===== config.mk =====
export PLATFORM = ihp-sg13g2
export DESIGN_NAME = ps2_host_tx
export DESIGN_NICKNAME = d
export VERILOG_FILES = /design/src/rtl/ps2_host_tx.sv
export SDC_FILE = /design/constraint.sdc
export NUM_CORES = 1
export LEC_CHECK = 0
export BUFFER_PORTS_ARGS = -buffer_cell sg13g2_buf_2
export CAP_MARGIN = 25
export CORE_AREA = 18 18 122 125
export CTS_CLUSTER_DIAMETER = 120
export DETAILED_ROUTE_END_ITERATION = 12
export DIE_AREA = 0 0 140 143
export HOLD_SLACK_MARGIN = 0.1
export PLACE_DENSITY = 0.72
export SLEW_MARGIN = 20
export SYNTH_ARGS = -nofsm -noshare
export SYNTH_HDL_FRONTEND = slang
export SYNTH_SLANG_ARGS = --single-unit
export TNS_END_PERCENT = 50

===== constraint.sdc =====
create_clock -name clk -period 1.2 [get_ports clk]
set_clock_uncertainty 0.15 [all_clocks]
set_input_delay 0.12 -clock clk [delete_from_list [all_inputs] [get_ports clk]]
set_output_delay 0.12 -clock clk [all_outputs]
set_load 0.005 [all_outputs]

===== src/rtl/ps2_host_tx.sv =====
// rtl/ps2_host_tx.sv - PS/2 host-to-device command transmitter, open-drain drive-low outputs
// Optional: define PS2_TX_RETRY_EN to retry a failed frame up to twice before reporting.
module ps2_host_tx #(
  parameter int INHIBIT_CYCLES = 5000,
  parameter int TIMEOUT_CYCLES = 1000000
) (
  input  logic       clk,
  input  logic       rst_n,
  input  logic       ps_clk,
  input  logic       ps_data,
  input  logic [7:0] tx_data,
  input  logic       tx_valid,
  output logic       tx_ready,
  output logic       ps_clk_drive_low,
  output logic       ps_data_drive_low,
  output logic       tx_done,
  output logic       tx_err,
  output logic [1:0] err_code
);

  localparam int CMAX = (INHIBIT_CYCLES > TIMEOUT_CYCLES) ? INHIBIT_CYCLES : TIMEOUT_CYCLES;
  localparam int CW   = $clog2(CMAX + 1);

  typedef enum logic [2:0] {
    S_IDLE, S_INHIBIT, S_START, S_BITS, S_ACK, S_WAIT_IDLE
  } state_t;

  state_t        state;
  logic          clk_s1, clk_s2, clk_prev;
  logic          data_s1, data_s2;
  logic [CW-1:0] cnt;
  logic [3:0]    bit_idx;
  logic [7:0]    data_q;
  logic          parity_q;
`ifdef PS2_TX_RETRY_EN
  logic [1:0]    retry_cnt;
`endif

  logic fall, active, timeout_hit, nack;

  assign fall        = clk_prev & ~clk_s2;
  assign active      = (state == S_START) || (state == S_BITS) ||
                       (state == S_ACK) || (state == S_WAIT_IDLE);
  // The inhibit counter is reused as the frame timeout once the clock is released.
  assign timeout_hit = active && (cnt == CW'(TIMEOUT_CYCLES - 1));
  assign nack        = (state == S_ACK) && fall && data_s2;

  always_ff @(posedge clk or negedge rst_n) begin
    if (!rst_n) begin
      state             <= S_IDLE;
      clk_s1            <= 1'b1;
      clk_s2            <= 1'b1;
      clk_prev          <= 1'b1;
      data_s1           <= 1'b1;
      data_s2           <= 1'b1;
      cnt               <= '0;
      bit_idx           <= '0;
      data_q            <= '0;
      parity_q          <= 1'b0;
      tx_ready          <= 1'b1;
      ps_clk_drive_low  <= 1'b0;
      ps_data_drive_low <= 1'b0;
      tx_done           <= 1'b0;
      tx_err            <= 1'b0;
      err_code          <= 2'b00;
`ifdef PS2_TX_RETRY_EN
      retry_cnt         <= 2'd0;
`endif
    end else begin
      clk_s1   <= ps_clk;
      clk_s2   <= clk_s1;
      clk_prev <= clk_s2;
      data_s1  <= ps_data;
      data_s2  <= data_s1;
      tx_done  <= 1'b0;
      tx_err   <= 1'b0;

      if (timeout_hit || nack) begin
`ifdef PS2_TX_RETRY_EN
        if (retry_cnt != 2'd2) begin
          retry_cnt         <= retry_cnt + 2'd1;
          state             <= S_INHIBIT;
          cnt               <= '0;
          ps_clk_drive_low  <= 1'b1;
          ps_data_drive_low <= 1'b0;
        end else
`endif
        begin
          state             <= S_IDLE;
          ps_clk_drive_low  <= 1'b0;
          ps_data_drive_low <= 1'b0;
          tx_err            <= 1'b1;
          err_code          <= timeout_hit ? 2'b01 : 2'b10;
        end
      end else begin
        case (state)
          S_IDLE: begin
            // tx_ready lags the return to IDLE by one cycle, so nothing is taken during a pulse.
            tx_ready <= 1'b1;
            if (tx_valid && tx_ready) begin
              data_q           <= tx_data;
              parity_q         <= ~^tx_data;
              tx_ready         <= 1'b0;
              err_code         <= 2'b00;
              cnt              <= '0;
              ps_clk_drive_low <= 1'b1;
              state            <= S_INHIBIT;
`ifdef PS2_TX_RETRY_EN
              retry_cnt        <= 2'd0;
`endif
            end
          end
          S_INHIBIT: begin
            cnt <= cnt + CW'(1);
            if (cnt == CW'(INHIBIT_CYCLES - 2))
              ps_data_drive_low <= 1'b1;
            if (cnt == CW'(INHIBIT_CYCLES - 1)) begin
              ps_clk_drive_low <= 1'b0;
              cnt              <= '0;
              state            <= S_START;
            end
          end
          S_START: begin
            cnt     <= cnt + CW'(1);
            bit_idx <= '0;
            state   <= S_BITS;
          end
          S_BITS: begin
            cnt <= cnt + CW'(1);
            if (fall) begin
              bit_idx <= bit_idx + 4'd1;
              if (bit_idx < 4'd8) begin
                ps_data_drive_low <= ~data_q[bit_idx[2:0]];
              end else if (bit_idx == 4'd8) begin
                ps_data_drive_low <= ~parity_q;
              end else begin
                ps_data_drive_low <= 1'b0;
                state             <= S_ACK;
              end
            end
          end
          S_ACK: begin
            cnt <= cnt + CW'(1);
            if (fall)
              state <= S_WAIT_IDLE;
          end
          S_WAIT_IDLE: begin
            cnt <= cnt + CW'(1);
            if (clk_s2 && data_s2) begin
              tx_done <= 1'b1;
              state   <= S_IDLE;
            end
          end
          default: state <= S_IDLE;
        endcase
      end
    end
  end

endmodule

==> results of run 1 <==
## layer usage
| metal | track usage (%) | routed length (um) |
|---|---|---|
| Metal5 | 0 | 0 |
| Metal4 | 0.458 | 448 |
| Metal3 | 10.2 | 4080 |
| Metal2 | 17.2 | 5200 |
## repair_timing
action                                 in CTS  in global routing
pin swaps                                  19                 26
endpoints found under the hold margin      17                  0
setup endpoints to repair                  41                 42
setup buffers                              21                 11
hold buffers                               13                  0
resized for setup                          21                 20
## worst paths after layout
kind | endpoint | slack [ps] | depth (start not counted)
max | cnt[0] | -320 | 9
min | clk_prev | 130 | 1
max reg2reg | cnt[0] | -320 | 9
max in group asynchronous | cnt[8] | 190 | 4
min in group asynchronous | data_q[3] | 330 | 2
min reg2reg | clk_prev | 130 | 1
## layout make-up
cell class                      instances  share of cell area [%]
Inverter                               10                   0.844
Sequential cell                        48                    36.9
Clock buffer                           16                    2.81
Multi-Input combinational cell        202                    35.5
Timing Repair Buffer                  164                    24.0
## kinds of logic (layout without fill, tap and decap cells)
kind of cell	after synthesis	count (layout)	synth area share (%)
simple gates	130	130	25.7
xor+xnor	23	23	7.08
compound gates	33	33	6.69
mux	16	16	7.00
buf+inv	21	190	3.62
flops	48	48	49.9
## sequential cells by signal, indices dropped and copies added (netlist names)
signal / flops
data_s1: 1
ps_data_drive_low: 1
tx_done: 1
clk_s2: 1
data_q: 8
clk_s1: 1
data_s2: 1
tx_ready: 1
parity_q: 1
tx_err: 1
err_code: 2
ps_clk_drive_low: 1
bit_idx: 4
clk_prev: 1
cnt: 20
state: 3
## metrics by stage
stage	worst slack [ps]	power, uW
finish	-319	5750
global route	-423	6060
CTS	-250	5640
detailed placement	-282	4810
global placement	-215	4760
floorplan	-113	4140
## power by group
group / internal, uW / switching, uW
registers: 2780 / 218
logic: 1060 / 984
clock network: 341 / 363
## critical path: stages, from the launching register on
cell	delay (ps)
dfrbpq_2	190
nor4_2	170
nor2b_2	150
nand4_1	160
buf_2	130
buf_2	80
nand3_1	140
buf_1	110
nand2_1	50
o21ai_1	50
## layout by cell type, fill, tap and decap left out, types with 8 or more instances in the layout
cell,count
and2_1,8
buf_1,106
buf_2,43
buf_4,10
dfrbpq_1,34
dfrbpq_2,14
dlygate4sd3_1,13
inv_1,10
mux2_1,14
nand2_1,17
nand3_1,14
nand4_1,18
nor2_1,24
o21ai_1,20
xnor2_1,12
xor2_1,11
==> results.json, run 1 <==
{
  "drv_fanout": 0,
  "synth.cell_area_mm2": 0.00472,
  "tapCellCount": 0,
  "synthCells": 271,
  "ant_nets": 0,
  "htreeDepth": 3,
  "status": "finished with violations",
  "setup_tns_ps": -7040,
  "final-setup-viol-count": 42,
  "syn_area_per_cell_um2": 17.4,
  "tightest_slew_ps": 314,
  "drv_cap": 0,
  "core_mm2": 0.0110,
  "clockBufferDepth": 2,
  "tritoncts": "built",
  "grt.overflow.total": 0,
  "grt_pass1_vias": 2577,
  "rr_startpoint": "cnt[10]",
  "yosysSeqAreaShare_pct": 49.9,
  "worstPathRequired_ps": 1150,
  "yosysTopAreaCell": "dfrbpq_1",
  "crit_type": "register to register",
  "die_w_um": 140,
  "crit_path_end_kind": "register",
  "grt_max_degree": 9,
  "fin_hold_ws_ps": 129,
  "drive_gt1_share_pct": 21.6,
  "area_growth_pct": 36.7,
  "ys_warn_count": 1,
  "path_clk_slew_ps": 50,
  "drc": 0,
  "grtUsageTotal_pct": 6.72,
  "io_pins": 20,
  "dp_hpwl_mm": 6.65,
  "diodes": 0,
  "powerDensity_mw_per_mm2": 892,
  "wl_per_cell_um": 22.1,
  "rows": 28,
  "synth_top_area_share_pct": 49.9,
  "drt_wl_total_mm": 9.73,
  "multi_input_area_mm2": 0.00229,
  "path_max_fanout": 7,
  "grt_pass1_wl_mm": 15.0,
  "clock_sinks": 48,
  "fin_area_mm2": 0.00645,
  "synthDistinctLibCells": 34,
  "die_h_um": 143,
  "port_buffers": 19,
  "antenna_found_initial": 0,
  "numCtsBuffers": 9,
  "first_iter_violations": 144,
  "start_util_pct": 43.0,
  "synth_most_common_cell": "dfrbpq_1",
  "placed_cells": 381,
  "finalMaxSlewViolations": 0,
  "via_per_inst": 5.87,
  "irDropWorstVdd_mv": 10.4,
  "placed_area_mm2": 0.00562,
  "cp-startpoint": "cnt[10]",
  "root_buffer": "buf_4",
  "ys.flop_type": "dfrbpq_1",
  "place_congestion": 0.489,
  "maxSlewHeadroom_pct": 87.5,
  "num_vias": 2581,
  "seqCellArea_mm2": 0.00238,
  "rsz0062_at_grt": "true",
  "setup_ws_ps": -319,
  "syn_nets": 284,
  "ys_ff_latch": 48,
  "layout.nets": 448,
  "drtPass1Iterations": 4,
  "startpoint_type": "register",
  "fmax_ghz": 0.658,
  "finalHoldViolations": 0,
  "final_cell_count_no_fill": 440,
  "min_path_type": "register to register",
  "finalCritPeriodShare_pct": 127,
  "period_minus_slack_ps": 1520,
  "clkLatencyLatePin_ps": 230,
  "netlist_top_cells_count": "48 x dfrbpq_1, 26 x nor2_1, 20 x nand2_1, 20 x o21ai_1, 18 x nand4_1",
  "cp_data_arrival_time_ps": 1470,
  "leakagePower_uw": 0.327,
  "synthTopCellsByArea": "dfrbpq_1 50%, mux2_1 5.4%, nand4_1 4.2%",
  "final_core_util_pct": 58.7,
  "dieArea_mm2": 0.0200,
  "violations": "setup timing",
  "min_from": "clk_s2",
  "fillers": 564
}
Power figures use the tool's default switching activity.
==> run 2: changes to the inputs <==
--- a/config.mk
+++ b/config.mk
@@ -7,10 +7,10 @@
 export LEC_CHECK = 0
 export BUFFER_PORTS_ARGS = -buffer_cell sg13g2_buf_2
 export CAP_MARGIN = 25
-export CORE_AREA = 18 18 122 125
+export CORE_AREA = 24 24 128 131
 export CTS_CLUSTER_DIAMETER = 120
 export DETAILED_ROUTE_END_ITERATION = 12
-export DIE_AREA = 0 0 140 143
+export DIE_AREA = 0 0 152 155
 export HOLD_SLACK_MARGIN = 0.1
 export PLACE_DENSITY = 0.72
 export SLEW_MARGIN = 20
==> run 2 against run 1 <==
Net effect: fmax is 7.4% higher; non-clock buffer count shrank 16; via count fell by 4.8%; the flow still finishes with violations (setup timing); die area increased by 18%; combinational power about the same; utilization increased by 0.79 points; worst hold slack improved by 8.2 ps; largest power group unchanged; count of clock-buffer cells in the layout unchanged.
==> results.json, run 2 (same netlist as run 1, synthesis figures left out) <==
{
  "diodes": 0,
  "pwr-share-seq_pct": 52.0,
  "setup_ws_ps": -215,
  "placed_cells": 373,
  "period_minus_slack_ps": 1410,
  "maxSlewHeadroom_pct": 90.4,
  "drive_gt1_share_pct": 22.2,
  "root_buffer": "buf_4",
  "via_per_inst": 5.79,
  "finalCritPeriodShare_pct": 118,
  "p_clk_share_pct": 12.3,
  "grt_pass1_vias": 2476,
  "drtPass1Iterations": 4,
  "tightest_slew_ps": 241,
  "finalHoldViolations": 0,
  "htreeDepth": 3,
  "largest_reg_flops": 20,
  "antenna_found_initial": 0,
  "num_vias": 2456,
  "final_common_cell": "buf_1",
  "clockBufferDepth": 2,
  "worstPathRequired_ps": 1160,
  "finalMaxSlewViolations": 0,
  "place_congestion": 0.474,
  "die_w_um": 152,
  "switchingPower_uw": 1520,
  "path_max_fanout": 7,
  "ant_nets": 0,
  "drc": 0,
  "cp_data_arrival_time_ps": 1380,
  "min_path_type": "register to register",
  "status": "finished with violations",
  "layout_common_cells": "90 x buf_1, 42 x buf_2, 35 x dfrbpq_1, 24 x nor2_1, 20 x o21ai_1",
  "path_delay_family": "simple AND/OR/NAND/NOR gates",
  "grt.overflow.total": 0,
  "grtUsageTotal_pct": 5.56,
  "layout.nets": 432,
  "startpoint_type": "register",
  "tapCellCount": 0,
  "fillers": 578,
  "dieArea_mm2": 0.0236,
  "drv_fanout": 0,
  "internal-power_uw": 4230,
  "clkLatencyLatePin_ps": 230,
  "fin_area_mm2": 0.00630,
  "clock_sinks": 48,
  "crit_top_cell": "nand4_1",
  "worstPathCellList": "nor4_2 > nor2b_2 > nand4_1 > buf_2 > nand4_1 > nand2_1 > mux2_1",
  "placed_area_mm2": 0.00558,
  "cp.buffers_inverters": 1,
  "tritoncts": "built",
  "port_buffers": 19,
  "io_pins": 20,
  "final_cell_count_no_fill": 424,
  "grt_max_degree": 9,
  "leakagePower_uw": 0.303,
  "largest_registers": "cnt: 20 flops, data_q: 8 flops, bit_idx: 4 flops",
  "rsz0062_at_grt": "true",
  "crit_path_end_kind": "register",
  "grt_pass1_wl_mm": 15.1,
  "wl_per_cell_um": 22.2,
  "power_switching_share_pct": 26.5,
  "start_util_pct": 44.6,
  "core_mm2": 0.0106,
  "comb_power_share_pct": 35.7,
  "top_register": "cnt",
  "crit_type": "register to register",
  "first_iter_violations": 126,
  "powerDensity_mw_per_mm2": 912,
  "dp_hpwl_mm": 6.77,
  "path_clk_slew_ps": 50,
  "numCtsBuffers": 9,
  "irDropWorstVdd_mv": 7.94,
  "die_h_um": 155,
  "seqCellArea_mm2": 0.00238,
  "multi_input_area_mm2": 0.00228,
  "violations": "setup timing",
  "rows": 27,
  "drt_wl_total_mm": 9.42,
  "crit_slowest_cell": "dfrbpq_2",
  "slowest_delay_ps": 200,
  "area_growth_pct": 33.6,
  "fmax_ghz": 0.707,
  "final-setup-viol-count": 42,
  "drv_cap": 0
}
## run 2: path summary, 6_finish.rpt
kind	startpoint	slack, ps	end	depth (start not counted)
max in group asynchronous	rst_n	200	cnt[6]	4
max reg2reg	cnt[10]	-210	state[0]	7
min	clk_s2	140	clk_prev	1
min reg2reg	clk_s2	140	clk_prev	1
min in group asynchronous	rst_n	360	parity_q	2
max	cnt[10]	-210	state[0]	7
## run 2: layer usage
layer,vias to the layer above,global-route usage [%],routed length [um]
Metal2,1105,14.9,5320
Metal3,57,8.19,3910
Metal4,0,0,191
Metal1,1294,-,-
Metal5,-,0,0
## run 2: area by class of cell
cell class | count | share of cell area [%]
Timing Repair Buffer | 148 | 22.3
Inverter | 10 | 0.864
Multi-Input combinational cell | 202 | 36.3
Sequential cell | 48 | 37.7
Clock buffer | 16 | 2.88
## run 2: what timing repair did
item | in CTS | in global routing
cloned | 0 | 0
setup buffers | 16 | 6
resized for setup | 19 | 17
setup endpoints to repair | 42 | 42
hold endpoints to repair | 21 | 0
pin swaps | 32 | 27
hold buffers | 13 | 0
## run 2: metrics by stage
| stage | setup WS (ps) | utilization, % | TNS, ps | hold slack, ps | power, uW |
|---|---|---|---|---|---|
| 6_report | -215 | 59.5 | -5870 | 137 | 5750 |
| 5_1_grt | -326 | 59.5 | -9540 | 159 | 6070 |
| 4_1_cts | -200 | 58.3 | -5020 | 140 | 5620 |
| 3_5_place_dp | -266 | 52.8 | -6760 | 34.2 | 4830 |
| 3_3_place_gp | -206 | 52.8 | -4710 | 34.5 | 4780 |
| 2_1_floorplan | -113 | - | -1070 | 20.8 | 4140 |
## run 2: power by group through the flow
| stage | clock network (uW) | logic (uW) | registers, uW |
|---|---|---|---|
| 2_1_floorplan | 0 | 1190 | 2960 |
| 3_3_place_gp | 0 | 1780 | 3010 |
| 3_5_place_dp | 0 | 1820 | 3010 |
| 4_1_cts | 722 | 1920 | 2970 |
| 5_1_grt | 799 | 2250 | 3020 |
| 6_report | 706 | 2050 | 2990 |
## run 2: worst register-to-register path, stage delays in order, from the launching register on
cell and delay [ps]:
dfrbpq_2 200, nor4_2 150, nor2b_2 150, nand4_1 180
buf_2 160, nand4_1 90, nand2_1 70, mux2_1 140
==> run 3: changes to the inputs <==
--- a/config.mk
+++ b/config.mk
@@ -7,12 +7,12 @@
 export LEC_CHECK = 0
 export BUFFER_PORTS_ARGS = -buffer_cell sg13g2_buf_2
 export CAP_MARGIN = 25
-export CORE_AREA = 24 24 128 131
+export CORE_AREA = 24 24 134 137
 export CTS_CLUSTER_DIAMETER = 120
 export DETAILED_ROUTE_END_ITERATION = 12
-export DIE_AREA = 0 0 152 155
+export DIE_AREA = 0 0 158 161
 export HOLD_SLACK_MARGIN = 0.1
-export PLACE_DENSITY = 0.72
+export PLACE_DENSITY = 0.66
 export SLEW_MARGIN = 20
 export SYNTH_ARGS = -nofsm -noshare
 export SYNTH_HDL_FRONTEND = slang
==> run 3 against run 2 <==
Net effect: the run still ends with setup timing unresolved; wire length decreased by 0.41%; sequential power about the same; largest power group unchanged; total power decreased by 0.99%; die area increased by 8.0%; final cell count decreased by 0.47%; first-iteration DRC count increased by 29%; count of clock-buffer cells in the layout unchanged; flip-flop and latch count unchanged.
==> results.json, run 3 (same netlist as run 1, synthesis figures left out) <==
{
  "path_delay_family": "buffers and inverters",
  "irDropWorstVdd_mv": 7.14,
  "num_vias": 2405,
  "cp_data_arrival_time_ps": 1370,
  "grtUsageTotal_pct": 5.29,
  "fillers": 679,
  "area_growth_pct": 33.2,
  "final-setup-viol-count": 39,
  "startpoint_type": "register",
  "drv_fanout": 0,
  "layout.nets": 430,
  "layout_common_cells": "91 x buf_1, 38 x buf_2, 34 x dfrbpq_1, 23 x nor2_1, 20 x o21ai_1",
  "worstPathRequired_ps": 1170,
  "largest_registers": "cnt: 20 flops, data_q: 8 flops, bit_idx: 4 flops",
  "root_buffer": "buf_4",
  "min_path_type": "register to register",
  "via_per_inst": 5.70,
  "setup_ws_ps": -202,
  "clockBufferDepth": 2,
  "drv_cap": 0,
  "path_max_fanout": 8,
  "slowest_delay_ps": 210,
  "finalMaxSlewViolations": 0,
  "die_w_um": 158,
  "powerDensity_mw_per_mm2": 906,
  "period_minus_slack_ps": 1400,
  "grt.overflow.total": 0,
  "first_iter_violations": 162,
  "htreeDepth": 3,
  "cp.buffers_inverters": 3,
  "place_ws_ps": -206,
  "ant_nets": 0,
  "clkLatencyLatePin_ps": 240,
  "drt_wl_total_mm": 9.38,
  "tapCellCount": 0,
  "grt_pass1_wl_mm": 15.2,
  "worstPathCellList": "xnor2_1 > nor4_2 > nand4_1 > buf_4 > buf_4 > nand4_1 > buf_1 > o21ai_1",
  "crit_type": "register to register",
  "status": "finished with violations",
  "setup_tns_ps": -4010,
  "rows": 29,
  "drc": 0,
  "top_register": "cnt",
  "core_mm2": 0.0120,
  "dp_hpwl_mm": 6.94,
  "drive_gt1_share_pct": 21.6,
  "violations": "setup timing",
  "die_h_um": 161,
  "wl_per_cell_um": 22.2,
  "crit_path_end_kind": "register",
  "grt_pass1_vias": 2539,
  "final_common_cell": "buf_1",
  "fin_area_mm2": 0.00628,
  "grt_max_degree": 9,
  "dieArea_mm2": 0.0254,
  "leakagePower_uw": 0.400,
  "final_core_util_pct": 52.1,
  "tightest_slew_ps": 237,
  "multi_input_area_mm2": 0.00227,
  "place_congestion": 0.465,
  "diodes": 0,
  "rsz0062_at_grt": "true",
  "antenna_found_initial": 0,
  "path_clk_slew_ps": 50,
  "crit_slowest_cell": "dfrbpq_2",
  "largest_reg_flops": 20,
  "io_pins": 20,
  "numCtsBuffers": 9,
  "start_util_pct": 39.1,
  "placed_area_mm2": 0.00562,
  "power.total_uw": 5690,
  "clock_sinks": 48,
  "finalHoldViolations": 0,
  "maxSlewHeadroom_pct": 90.6,
  "seqCellArea_mm2": 0.00238,
  "tritoncts": "built",
  "finalCritPeriodShare_pct": 117,
  "port_buffers": 19,
  "drtPass1Iterations": 4,
  "fmax_ghz": 0.713
}
-- run 3: cell types whose count changed in the layout (fill, tap and decap cells not counted), sizes merged --
cell / before / now
buf: 151 / 149
-- run 3: path summary, 6_finish.rpt --
kind | startpoint | cells after the start | to | slack (ps)
setup / recovery | state[1] | 8 | cnt[18] | -200
hold / removal | clk_s2 | 1 | clk_prev | 120
setup reg to reg | state[1] | 8 | cnt[18] | -200
hold reg to reg | clk_s2 | 1 | clk_prev | 120
max in group asynchronous | rst_n | 3 | cnt[10] | 250
min in group asynchronous | rst_n | 3 | cnt[16] | 460
-- run 3: final cells by class --
class | instances | share of cell area [%]
repair buffers | 146 | 22.3
multi-input cells | 202 | 36.2
inverters | 10 | 0.866
clock buffers | 16 | 2.89
flip-flops and latches | 48 | 37.8
-- run 3: stage by stage --
step / hold slack, ps / std cells
finish: 122 / 422
global route: 129 / 422
CTS: 125 / 417
detailed placement: 34.5 / 379
global placement: 33.8 / 379
floorplan: 20.8 / 271
-- run 3: per-layer routing --
metal | routed length, um | up-vias | GRT usage (%)
Metal3 | 4200 | 33 | 8.66
Metal2 | 4980 | 1085 | 12.9
Metal1 | - | 1287 | -
Metal4 | 198 | 0 | 0
Metal5 | 0 | - | 0
-- run 3: where the power goes --
part           switching (uW)  internal, uW  total (uW)
Clock                     373           341         715
Sequential                212          2780        2990
Combinational             936          1050        1980
Total                    1520          4170        5690
-- run 3: what timing repair did --
action | 4_1_cts | 5_1_grt
endpoints found under the hold margin | 14 | 0
setup endpoints to repair | 41 | 43
pin swaps | 35 | 19
hold buffers | 13 | 0
setup buffers | 11 | 8
resized for setup | 21 | 16
